<file path="src/rtl/keccak_pkg.sv">
// Shared Keccak/SHAKE sizing constants and the absorb controller state type.
// Lane width is 64 bits; rates are expressed in 64-bit lanes per block.
package keccak_pkg;

   localparam int w             = 64;
   localparam int w_byte_size   = w / 8;
   localparam int w_byte_width  = $clog2(w_byte_size);
   localparam int LEN_W         = 32;
   localparam int RATE128_WORDS = 21;
   localparam int RATE256_WORDS = 17;

   typedef enum logic [1:0] {
      IDLE,
      ABSORB,
      PAD,
      PERMUTE
   } absorb_state_t;

endpackage

</file>
<file path="src/rtl/absorb_controller.sv">
// Feeds message lanes and padding lanes into the sponge one lane per cycle and
// hands full blocks to the permutation. Define ABSORB_CTRL_SHAKE256_EN to enable mode-selected rate.
module absorb_controller
   import keccak_pkg::*;
(
   input  logic                    clk,
   input  logic                    rst,
   input  logic                    start,
   input  logic [LEN_W-1:0]        msg_len,
   input  logic                    mode,
   input  logic [w-1:0]            din,
   input  logic                    din_valid,
   output logic                    din_ready,
   output logic [w-1:0]            pad_data_in,
   output logic [w_byte_width-1:0] pad_remaining_valid_bytes,
   output logic                    pad_enable,
   output logic                    pad_last_word_in_block,
   output logic                    pad_reset,
   output logic                    absorb_valid,
   output logic [4:0]              absorb_idx,
   output logic                    perm_start,
   input  logic                    perm_done,
   output logic                    busy,
   output logic                    done
);

   absorb_state_t    state;
   logic [LEN_W-1:0] rem;
   logic [LEN_W-1:0] rem_next;
   logic             pad_started;
   logic [4:0]       last_idx;
   logic             take;
   logic             in_pad;
   logic             short_word;

   function automatic logic [LEN_W-1:0] consume_word(input logic [LEN_W-1:0] r);
      return (r > LEN_W'(w_byte_size)) ? r - LEN_W'(w_byte_size) : '0;
   endfunction

`ifdef ABSORB_CTRL_SHAKE256_EN
   logic rate_256;
   assign last_idx = rate_256 ? 5'(RATE256_WORDS - 1) : 5'(RATE128_WORDS - 1);
`else
   logic unused_mode;
   assign unused_mode = mode;
   assign last_idx    = 5'(RATE128_WORDS - 1);
`endif

   // A lane is absorbed either from the input stream or as a pure padding lane.
   assign take        = (state == ABSORB) && din_valid;
   assign in_pad      = (state == PAD);
   assign short_word  = take && (rem < LEN_W'(w_byte_size));
   assign rem_next    = consume_word(rem);

   assign din_ready                 = (state == ABSORB);
   assign absorb_valid              = take || in_pad;
   assign pad_data_in               = take ? din : '0;
   assign pad_enable                = short_word || in_pad;
   assign pad_remaining_valid_bytes = short_word ? rem[w_byte_width-1:0] : '0;
   assign pad_last_word_in_block    = absorb_valid && (absorb_idx == last_idx);

   always_ff @(posedge clk or negedge rst) begin
      if (!rst) begin
         state       <= IDLE;
         rem         <= '0;
         absorb_idx  <= '0;
         pad_started <= 1'b0;
         pad_reset   <= 1'b0;
         perm_start  <= 1'b0;
         busy        <= 1'b0;
         done        <= 1'b0;
`ifdef ABSORB_CTRL_SHAKE256_EN
         rate_256    <= 1'b0;
`endif
      end else begin
         pad_reset  <= 1'b0;
         perm_start <= 1'b0;
         done       <= 1'b0;
         case (state)
            IDLE: begin
               if (start) begin
                  rem         <= msg_len;
                  absorb_idx  <= '0;
                  pad_started <= 1'b0;
                  pad_reset   <= 1'b1;
                  busy        <= 1'b1;
`ifdef ABSORB_CTRL_SHAKE256_EN
                  rate_256    <= mode;
`endif
                  state       <= (msg_len != '0) ? ABSORB : PAD;
               end
            end
            ABSORB: begin
               if (din_valid) begin
                  rem <= rem_next;
                  if (short_word) pad_started <= 1'b1;
                  if (pad_last_word_in_block) begin
                     absorb_idx <= '0;
                     perm_start <= 1'b1;
                     state      <= PERMUTE;
                  end else begin
                     absorb_idx <= absorb_idx + 5'd1;
                     if (rem_next == '0) state <= PAD;
                  end
               end
            end
            PAD: begin
               pad_started <= 1'b1;
               if (pad_last_word_in_block) begin
                  absorb_idx <= '0;
                  perm_start <= 1'b1;
                  state      <= PERMUTE;
               end else begin
                  absorb_idx <= absorb_idx + 5'd1;
               end
            end
            PERMUTE: begin
               // A message whose padding has begun ends with this permutation.
               if (perm_done) begin
                  if (pad_started) begin
                     done  <= 1'b1;
                     busy  <= 1'b0;
                     state <= IDLE;
                  end else if (rem != '0) begin
                     state <= ABSORB;
                  end else begin
                     state <= PAD;
                  end
               end
            end
            default: state <= IDLE;
         endcase
      end
   end

endmodule

</file>
<file path="config.mk">
export PLATFORM = asap7
export DESIGN_NAME = absorb_controller
export DESIGN_NICKNAME = d
export VERILOG_FILES = /design/src/rtl/keccak_pkg.sv /design/src/rtl/absorb_controller.sv
export SDC_FILE = /design/constraint.sdc
export NUM_CORES = 1
export LEC_CHECK = 0
export BUFFER_PORTS_ARGS = -buffer_cell BUFx2_ASAP7_75t_R
export CAP_MARGIN = 20
export CORE_UTILIZATION = 40
export CORNER = TC
export CTS_CLUSTER_DIAMETER = 30
export DETAILED_ROUTE_END_ITERATION = 16
export GPL_TIMING_DRIVEN = 0
export PLACE_DENSITY = 0.7
export SYNTH_ARGS = -nofsm -noshare
export SYNTH_HDL_FRONTEND = slang
export SYNTH_SLANG_ARGS = --single-unit
</file>
<file path="constraint.sdc">
# times in ps, capacitances in fF
create_clock -name clk -period 380 [get_ports clk]
set_input_delay 38 -clock clk [delete_from_list [all_inputs] [get_ports clk]]
set_output_delay 38 -clock clk [all_outputs]
set_load 5 [all_outputs]
</file>
* Yosys cells after proc, flatten, opt, wreduce, memory -nomap -nowiden
Index checks and enable logic that the tools add are counted.
** Word-level totals
- Register bits :: 44
- Bits of input ports :: 102
- Output and inout bits :: 80
** Cells by class
- Add/sub/neg operators :: 2
- $lt $le $gt $ge :: 2
- Equality and inequality tests :: 11
- Mux-type cells :: 36
- Reductions and logical operators :: 17
** Operators by type and width (number)
- 32-bit 2-to-1 mux :: 3
- 64-bit 2-to-1 mux :: 1
- 32-bit case mux with 2 select lines :: 1
- 32-bit nonzero test :: 2
- 32-bit by 4-bit > comparator with 1-bit output, second input constant :: 1
- 32-bit zero test :: 1
- 32-bit by 4-bit < comparator with 1-bit output, second input constant :: 1
- 32-bit by 4-bit subtractor with 32-bit output, second input constant :: 1
- 2-bit 2-to-1 mux :: 9
- 5-bit 2-to-1 mux :: 3
- 5-bit case mux with 3 select lines :: 1
- 1-bit 2-to-1 mux :: 13
- 2-bit != test, second input constant :: 5
- 2-bit case mux with 4 select lines :: 1
- 4-bit AND reduction :: 2
- 3-bit AND reduction :: 2
- 5-bit by 1-bit adder with 5-bit output, second input constant :: 1
- 5-bit equality test, second input constant :: 1
- 5-bit AND reduction :: 1
- 2-bit equality test, second input constant :: 2
- 1-bit case mux with 2 select lines :: 2
- 2-bit nonzero test :: 2
- 1-bit logical AND :: 3
- 3-bit 2-to-1 mux :: 1
- other kinds (7) :: 8

* Logic depth before layout (Yosys ltp)
Gate-level depths: netlist of the first run.
- Word-level depth :: 7
- Gate-level depth with buffers :: 10
- Gate-level depth less buffers :: 7

* Least setup slack after synthesis of the first run
Ideal clock, no wire load.
- Kind :: register to register
- Start point :: reg rem[18]
- End point :: reg rem[7]
- Arrival time :: 287.9 ps
- Data required time :: 371.6 ps
- Slack :: 83.7 ps
- Stages on the path, launching flop included :: 9
- Buffers on the path :: 2
- Period minus slack after synthesis :: 296.3 ps
- Path through :: DFFASRHQNx1 AND4x2 AND4x1 BUFx6f AND3x4 NOR2x2 BUFx6f AO32x1 AO22x2
** On the way
- Cells in the longest elaborated chain, start to end :: 4
** Ends and longest elaborated chain
- start, declared :: RTL line absorb_controller.sv:28 : logic [LEN_W-1:0] rem;
- start signal, assigned :: RTL line absorb_controller.sv:82 : rem <= msg_len;
- start signal, assigned :: RTL line absorb_controller.sv:95 : rem <= rem_next;
- 32-bit by 4-bit > comparator with 1-bit output :: RTL line absorb_controller.sv:37 : return (r > LEN_W'(w_byte_size)) ? r - LEN_W'(w_byte_size) : '0;
- 32-bit 2-to-1 mux :: RTL line absorb_controller.sv:37
- 32-bit 2-to-1 mux :: RTL line absorb_controller.sv:94 : if (din_valid) begin
- 32-bit case mux with 2 select lines :: RTL line absorb_controller.sv:79 : case (state)
No other way between the ends. The select of a mux whose other input is x is not followed.
A chain may end at the register's enable or synchronous reset.

* Final worst setup path of the first run
- Start point :: reg state[0]
- End point :: out pad_data_in[40]
** On the way
- Cells in the longest elaborated chain, start to end :: 3
** Ends and longest elaborated chain
- start, declared :: RTL line absorb_controller.sv:27 : absorb_state_t state;
- start signal, assigned :: RTL line absorb_controller.sv:90 : state <= (msg_len != '0) ? ABSORB : PAD;
- 2-bit by 1-bit equality test with 1-bit output :: RTL line absorb_controller.sv:50 : assign take = (state == ABSORB) && din_valid;
- 1-bit logical AND :: RTL line absorb_controller.sv:50
- 64-bit 2-to-1 mux :: RTL line absorb_controller.sv:57 : assign pad_data_in = take ? din : '0;
- end, declared :: RTL line absorb_controller.sv:14 : output logic [w-1:0] pad_data_in,
No other way between the ends.

==> results_dict.tcl, run 1 <==
set metrics [dict create \
    status "completed" \
    pwr_density_cell_nw_per_um2 15200 \
    fillCellCount 663 \
    total_power_mw 1.06 \
    drt_pass1_iterations 3 \
    crit_path_end_kind "output port" \
    fin_worst_skew_ps 4.22 \
    path_class "reg -> out" \
    final_common_cell "BUFx2" \
    syn_area_um2 49.4 \
    grt_max_degree 45 \
    vias 4803 \
    hold_class "in -> reg" \
    r2r_setup_slack_ps 49 \
    clockBufferDepth 2 \
    postSynthAreaPerCell_um2 0.130 \
    leakage_nw 57.2 \
    syn_to_final_growth_pct 40.1 \
    worstReg2RegEnd "rem[29]" \
    cp_max_fo 10 \
    period_share 0.975 \
    place_hpwl_um 1230 \
    ys_ff_latch 44 \
    maxSlewViolCount 0 \
    numCtsBuffers 5 \
    worstHoldPathCells 3 \
    io_pins 182 \
    cts.htree.levels 2 \
    async_flop_share 1.00 \
    max_slew_margin 0.335 \
    hold_path_end "rem[22]" \
    clockPowerShare 0.077 \
    hp-start "msg_len[22]" \
    drt-initial-drc-count 154 \
    grt_pass1_vias 4536 \
    clk_pin_slew_ps 26 \
    port_buffers 180 \
    gp_congestion 0.538 \
    final_core_util 0.579 \
    cts-root-buf "BUFx4" \
    reg2reg_depth 8 \
    drc 0 \
    cts_tree "built" \
    peakVddDrop_uv 6570 \
    fmax_ghz 2.70 \
    grt_pass1_wl_um 2390 \
    num_rows 40 \
    required_ps 342 \
    rsz0062_at_grt "yes" \
    wl_per_cell_um 2.14 \
    hold_viol 0 \
    layout_common_cells "BUFx2, AND2x2, DFFASRHQNx1, TIEHIx1, AO21x1" \
    layout.nets 732 \
    ys.flop_type "DFFASRHQNx1" \
    diodes 0 \
    seq_area_frac_synth 0.337 \
    p_int_mw 0.563 \
    drt-m2-wl_um 538 \
    p_switching_mw 0.492 \
    min_period_ps 370 \
    ys_types 38 \
    antenna_violating_nets_post_route 0 \
    initial_core_util 0.414 \
    clk_latency_ps 59 \
    reg2reg_from "rem[7]" \
    grt.overflow.total 0 \
    layout-drive-gt1-share 0.574 \
    start_kind "flip-flop" \
    m3_wirelength_um 695 \
    p_seq_frac 0.264 \
    cts_sinks 44 \
    setup_viol 0 \
    grt_use_total 0.106 \
    comb_power_share 0.659 \
    wl_m4_um 183 \
    die_w_um 13.1 \
    core_um2 120 \
    cp.arrival_ps 332 \
    yosys_warnings 1 \
    worst_slew_pin_slew_ps 213 \
    switching_share 0.467 \
    wl_um 1520 \
    die_area_um2 172 \
    synth_cells 381 \
    viasPerCell 6.76 \
    die_y_um 13.1 \
    maxCapViolations 0 \
]
[power groups by stage]
stage | Combinational, mW | Sequential [mW] | Clock, mW
6_report | 0.696 | 0.278 | 0.0816
5_1_grt | 0.724 | 0.283 | 0.0872
4_1_cts | 0.684 | 0.278 | 0.0827
3_5_place_dp | 0.671 | 0.285 | 0
3_3_place_gp | 0.664 | 0.283 | 0
2_1_floorplan | 0.543 | 0.275 | 0
[timing repair]
action	CTS	global route
hold buffers	8	5
gates resized for setup	3	6
hold endpoints to repair	8	5
pin swaps	1	2
setup endpoints to repair	64	34
setup buffers	3	3
[kinds of logic (layout without fill, tap and decap cells)]
kind of cell    count (synthesis)  count (layout)  share of synthesized area
simple gates                  163             163                      0.306
flops                          44              44                      0.337
compound gates                120             120                      0.283
other cells                     1              44                   0.000885
buf+inv                        52             259                     0.0699
xor+xnor                        1               1                    0.00324
[metrics by stage]
step | hold slack [ps] | setup TNS [ps] | instance area, um^2 | instances | setup slack (ps)
after global placement | 57.1 | 0 | 66.8 | 684 | 52.5
after CTS | 0.0199 | 0 | 68.5 | 703 | 1.16
final | 2.08 | 0 | 69.3 | 711 | 9.58
after detailed placement | 57.2 | 0 | 66.8 | 684 | 55.2
after floorplan | 16.8 | 0 | 51.3 | 424 | 83.7
after global routing | 0.478 | -40.0 | 69.3 | 711 | -2.70
[final cells by class]
| class | count | area, um^2 | share of cell area |
|---|---|---|---|
| buffer | 26 | 2.33 | 0.0337 |
| clock buffer | 8 | 0.831 | 0.0120 |
| inverter | 26 | 1.20 | 0.0173 |
| multi-input combinational | 284 | 29.3 | 0.423 |
| sequential | 44 | 16.7 | 0.241 |
| tap | 80 | 2.33 | 0.0337 |
| tie | 44 | 1.92 | 0.0278 |
| timing repair buffer | 199 | 14.7 | 0.212 |
[state kept, by name, indices dropped and copies added, names as in the netlist]
register / cells
rem: 32
done: 1
absorb_idx: 5
pad_reset: 1
state: 2
pad_started: 1
perm_start: 1
busy: 1
[layer usage]
metal / global-route usage / vias to the layer above / share of wire
M7: 0 / - / 0
M6: 0 / 0 / 0
M5: 0.0443 / 0 / 0.068
M4: 0.0341 / 135 / 0.12
M3: 0.202 / 449 / 0.46
M2: 0.239 / 2396 / 0.35
M1: - / 1823 / -
[worst max-delay path by stage]
stage                   from                      endpoint  slack (ps)  cells past startpoint
finish              state[0]               pad_data_in[40]          10                      7
global route        state[0]               pad_data_in[40]          -3                      7
CTS                  rem[10]  pad_remaining_valid_bytes[0]           1                      6
detailed placement    rem[7]  pad_remaining_valid_bytes[0]          55                      6
global placement      rem[7]  pad_remaining_valid_bytes[0]          53                      6
floorplan            rem[18]                        rem[7]          84                      8
[cell usage after synthesis (all sizes together) (8+ instances only)]
library cell  count  area, um^2
NOR2             13        1.20
AO21             32        2.80
DFFASRHQN        44        16.7
AND3             22        2.04
AND4             15        1.56
AO32             15        1.75
INV              26        1.20
AND2             81        7.09
BUF              26        2.26
AOI22            11        1.60
OA21             23        2.35
OAI22             8        1.17
OR4               9       0.919
NAND2             8       0.758
[worst max-delay path, cell delays in order, from the launching register on]
cell,delay [ps]
DFFASRHQNx1,62
BUFx4f,29
INVx2,20
AND3x2,42
BUFx3,30
BUFx2,34
AND2x2,26
BUFx2,27
No activity file was read; power rests on OpenSTA's default activity.
==> run 2, diff against run 1 <==
--- a/config.mk
+++ b/config.mk
@@ -5,7 +5,7 @@
 export SDC_FILE = /design/constraint.sdc
 export NUM_CORES = 1
 export LEC_CHECK = 0
-export BUFFER_PORTS_ARGS = -buffer_cell BUFx2_ASAP7_75t_R
+export BUFFER_PORTS_ARGS = -buffer_cell BUFx4_ASAP7_75t_R
 export CAP_MARGIN = 20
 export CORE_UTILIZATION = 40
 export CORNER = TC
==> run 2 against run 1 <==
Net effect: sequential share of layout area shrank 1.6 points; hold slack better by 1.3 ps; first-iteration DRC count shrank 30%; cell area up 7.2%; register-to-register slack gained 5 ps; combinational power rose by 7.6%; utilization grew 4.2 points; clock power rose by 5.3%; sequential power barely moved; routed wire length is 3.1% higher; critical endpoint is now pad_remaining_valid_bytes[0]; largest cell class unchanged; highest routed layer unchanged.
==> results_dict.tcl, run 2 (synthesis gave the netlist of run 1 again) <==
set metrics [dict create \
    total_power_mw 1.11 \
    viasPerCell 7.01 \
    drt-m2-wl_um 536 \
    drt-initial-drc-count 108 \
    leakage_nw 68.9 \
    clk_latency_ps 60 \
    max_slew_margin 0.631 \
    peakVddDrop_uv 6600 \
    p_switching_mw 0.500 \
    clockBufferDepth 2 \
    place_ws_ps 53.7 \
    maxCapViolations 0 \
    die_y_um 13.1 \
    numCtsBuffers 5 \
    worstReg2RegEnd "rem[24]" \
    hold_viol 0 \
    reg2reg_depth 8 \
    final_core_util 0.621 \
    final_common_cell "BUFx4" \
    cp_max_fo 8 \
    path_cells "AND4x2, AND4x1, BUFx3, AND4x2, AND2x2, BUFx4" \
    switching_share 0.451 \
    initial_core_util 0.414 \
    antenna_violating_nets_post_route 0 \
    hp-start "msg_len[8]" \
    worstHoldPathCells 3 \
    m3_wirelength_um 725 \
    cts_sinks 44 \
    grt_pass1_vias 4444 \
    period_share 0.984 \
    die_area_um2 172 \
    syn_to_final_growth_pct 50.1 \
    clockPowerShare 0.077 \
    core_um2 120 \
    crit_start "rem[12]" \
    gp_congestion 0.529 \
    hold_path_end "rem[8]" \
    grt_use_total 0.107 \
    wl_m4_um 200 \
    clk_pin_slew_ps 29 \
    regMostFlops "rem" \
    layout.nets 727 \
    dpl_cell_area_um2 72.0 \
    min_period_ps 374 \
    slowest_stage "DFFASRHQNx1" \
    stdcell_area_um2 74.2 \
    slowest_delay_ps 69 \
    vias 4951 \
    p_int_mw 0.609 \
    die_w_um 13.1 \
    reg_top3 "rem x32, absorb_idx x5, state x2" \
    p_seq_frac 0.247 \
    crit_path_end_kind "output port" \
    rsz0062_at_grt "yes" \
    cp.arrival_ps 336 \
    cts-root-buf "BUFx4" \
    path_class "reg -> out" \
    largest_reg_flops 32 \
    wl_um 1570 \
    drt_pass1_iterations 4 \
    worst_slew_pin_slew_ps 118 \
    reg2reg_from "rem[7]" \
    num_rows 40 \
    required_ps 342 \
    port_buffers 180 \
    fmax_ghz 2.67 \
    crit_top_cell "AND4x2" \
    cts.htree.levels 2 \
    status "completed" \
    diodes 0 \
    grt_pass1_wl_um 2400 \
    hold_class "in -> reg" \
    start_kind "flip-flop" \
    grt.overflow.total 0 \
    io_pins 182 \
    fin_worst_skew_ps 4.87 \
    pwr_density_cell_nw_per_um2 14900 \
    cts_tree "built" \
    r2r_setup_slack_ps 55 \
    layout-drive-gt1-share 0.572 \
    maxSlewViolCount 0 \
    comb_power_share 0.675 \
    grt_max_degree 45 \
    layout_common_cells "BUFx4, AND2x2, DFFASRHQNx1, TIEHIx1, AO21x1" \
    drc 0 \
    wl_per_cell_um 2.22 \
    place_hpwl_um 1250 \
    setup_viol 0 \
    timing.final.ws_setup_ps 5.90 \
]
## run 2: changes by cell type in the layout (fill, tap and decap cells not counted), sizes merged
cell  before  now
BUF      233  226
INV       26   28
## run 2: what timing repair did
action,CTS,global route
gates cloned,0,0
endpoints found under the setup margin,64,64
pin swaps,1,0
hold buffers,1,0
endpoints found under the hold margin,16,0
gates resized for setup,2,6
setup buffers,4,9
## run 2: worst max-delay path: cells and delay by family (launching register included)
kind	cells	cell delay, ps
buffers and inverters	2	55
AND/OR/NAND/NOR	4	151
flip-flops	1	69
## run 2: worst max path at each step
stage / end / cells past startpoint
after global placement: pad_remaining_valid_bytes[0] / 6
after detailed placement: pad_remaining_valid_bytes[0] / 6
after global routing: pad_data_in[3] / 7
final: pad_remaining_valid_bytes[0] / 6
after floorplan: rem[7] / 8
after CTS: pad_remaining_valid_bytes[0] / 6
## run 2: area by class of cell
class	instances	area, um^2
clock buffers	6	0.714
tie cells	44	1.92
inverters	26	1.20
fillers	685	45.3
multi-input cells	284	29.3
flip-flops and latches	44	16.7
plain buffers	26	2.32
well taps	80	2.33
clock inverters	2	0.160
repair buffers	194	19.6
## run 2: per-layer routing
layer | vias to the layer above | part of all wire | global-route usage
M1 | 1813 | - | -
M2 | 2548 | 0.34 | 0.230
M3 | 455 | 0.46 | 0.209
M4 | 135 | 0.13 | 0.0429
M5 | 0 | 0.068 | 0.0431
M6 | 0 | 0 | 0
M7 | - | 0 | 0
## run 2: stage by stage
stage | hold slack, ps | TNS, ps | std cells
after floorplan | 16.8 | 0 | 424
after global placement | 57.1 | 0 | 684
after detailed placement | 57.5 | 0 | 684
after CTS | 2.82 | -1.38 | 697
after global routing | 1.72 | -0.186 | 706
final | 3.39 | 0 | 706
## run 2: power by group through the flow
stage / sequential (mW) / clock [mW] / combinational, mW
after detailed placement: 0.284 / 0 / 0.706
after global routing: 0.278 / 0.0899 / 0.776
after floorplan: 0.275 / 0 / 0.543
after global placement: 0.283 / 0 / 0.702
after CTS: 0.276 / 0.0863 / 0.722
final: 0.275 / 0.0859 / 0.749
==> run 3, diff against run 2 <==
--- a/config.mk
+++ b/config.mk
@@ -7,12 +7,12 @@
 export LEC_CHECK = 0
 export BUFFER_PORTS_ARGS = -buffer_cell BUFx4_ASAP7_75t_R
 export CAP_MARGIN = 20
-export CORE_UTILIZATION = 40
+export CORE_UTILIZATION = 35
 export CORNER = TC
 export CTS_CLUSTER_DIAMETER = 30
 export DETAILED_ROUTE_END_ITERATION = 16
 export GPL_TIMING_DRIVEN = 0
-export PLACE_DENSITY = 0.7
+export PLACE_DENSITY = 0.63
 export SYNTH_ARGS = -nofsm -noshare
 export SYNTH_HDL_FRONTEND = slang
 export SYNTH_SLANG_ARGS = --single-unit
==> run 3 against run 2 <==
Net effect: die area grew 12%; critical path depth is the same; count of clock-buffer cells in the layout is the same; cell area grew 0.51%; highest routed layer unchanged.
==> results_dict.tcl, run 3 (synthesis gave the netlist of run 1 again) <==
set metrics [dict create \
    gp_congestion 0.620 \
    syn_to_final_growth_pct 50.9 \
    wl_per_cell_um 2.29 \
    setup_tns_ps 0 \
    status "completed" \
    final_common_cell "BUFx4" \
    start_kind "flip-flop" \
    leakage_nw 69.8 \
    largest_reg_flops 32 \
    crit_path_end_kind "output port" \
    regMostFlops "rem" \
    period_share 0.972 \
    fmax_ghz 2.71 \
    diodes 0 \
    cts-root-buf "BUFx4" \
    min_period_ps 370 \
    hold_viol 0 \
    cts_sinks 44 \
    peakVddDrop_uv 4210 \
    drt_pass1_iterations 4 \
    vias 4981 \
    cts_tree "built" \
    layout.nets 729 \
    drt-m2-wl_um 573 \
    die_w_um 13.9 \
    place_ws_ps 53.9 \
    fin_cells 713 \
    io_pins 182 \
    final_core_util 0.543 \
    antenna_violating_nets_post_route 0 \
    grt.overflow.total 0 \
    drt-initial-drc-count 103 \
    clockBufferDepth 2 \
    grt_pass1_vias 4503 \
    wl_um 1630 \
    cts.htree.levels 2 \
    worst_slew_pin_slew_ps 128 \
    place_hpwl_um 1320 \
    reg_top3 "rem x32, absorb_idx x5, state x2" \
    pwr_density_cell_nw_per_um2 14800 \
    clk_pin_slew_ps 26 \
    fin_worst_skew_ps 4.79 \
    core_um2 137 \
    stdcell_area_um2 74.6 \
    rsz0062_at_grt "no" \
    cp_max_fo 5 \
    grt_pass1_wl_um 2460 \
    layout-drive-gt1-share 0.573 \
    clk_latency_ps 59 \
    hold_class "in -> async" \
    place_inst 690 \
    die_y_um 13.9 \
    maxCapViolations 0 \
    path_class "reg -> out" \
    cp.arrival_ps 332 \
    die_area_um2 193 \
    initial_core_util 0.360 \
    layout_common_cells "BUFx4, AND2x2, DFFASRHQNx1, TIEHIx1, AO21x1" \
    wl_m4_um 208 \
    max_slew_margin 0.601 \
    num_rows 43 \
    grt_max_degree 45 \
    timing.final.ws_setup_ps 10.5 \
    port_buffers 180 \
    numCtsBuffers 5 \
    setup_viol 0 \
    dpl_cell_area_um2 72.2 \
    grt_use_total 0.100 \
    m3_wirelength_um 742 \
    drc 0 \
    required_ps 342 \
    viasPerCell 6.99 \
    maxSlewViolCount 0 \
]
[run 3: cell types whose count changed in the layout (fill, tap and decap cells not counted), sizes merged]
cell,change
INV,-1
BUF,+2
[run 3: final timing paths]
check	startpoint	end	slack, ps	depth (start not counted)
worst max register to register	rem[20]	rem[24]	48	9
min in group clk	msg_len[28]	rem[28]	5	3
max in group asynchronous	rst	done	335	2
worst min register to register	busy	busy	56	1
worst max-delay path	rem[11]	pad_remaining_valid_bytes[0]	10	6
worst min-delay path	rst	absorb_idx[2]	5	2
[run 3: repair_timing]
action | 4_1_cts | 5_1_grt
endpoints found under the setup margin | 64 | 61
setup buffers | 7 | 8
hold endpoints to repair | 7 | 0
gates cloned | 0 | 0
pin swaps | 4 | 3
hold buffers | 1 | 0
resized for setup | 4 | 8
[run 3: metrics by stage]
stage	total power, mW	hold slack [ps]
floorplan	0.818	16.8
global placement	0.988	57.0
detailed placement	0.993	57.4
CTS	1.09	4.17
global route	1.14	2.59
finish	1.10	4.63
[run 3: cell type report]
class | count | area, um^2
buffer | 26 | 2.42
clock buffer | 6 | 0.714
clock inverter | 1 | 0.0875
fill | 782 | 62.7
inverter | 26 | 1.20
multi-input combinational | 284 | 29.3
sequential | 44 | 16.7
tap | 86 | 2.51
tie | 44 | 1.92
timing repair buffer | 196 | 19.8
[run 3: where the power goes]
part	total (mW)	internal, mW	switching (mW)
Combinational	0.747	0.354	0.392
Sequential	0.275	0.216	0.0589
Clock	0.0829	0.0363	0.0466
[run 3: metal layers]
metal	global-route usage	up-vias	part of all wire
M7	0	-	0
M6	0	0	0
M5	0.0353	0	0.066
M4	0.0365	114	0.13
M3	0.200	448	0.45
M2	0.219	2603	0.35
M1	-	1816	-
[run 3: critical path: stages, from the launching register on]
cell and delay (ps):
DFFASRHQNx1 71, AND4x2 46, AND4x1 36, BUFx6f 20, AND4x2 43, AND2x2 25, BUFx4 29
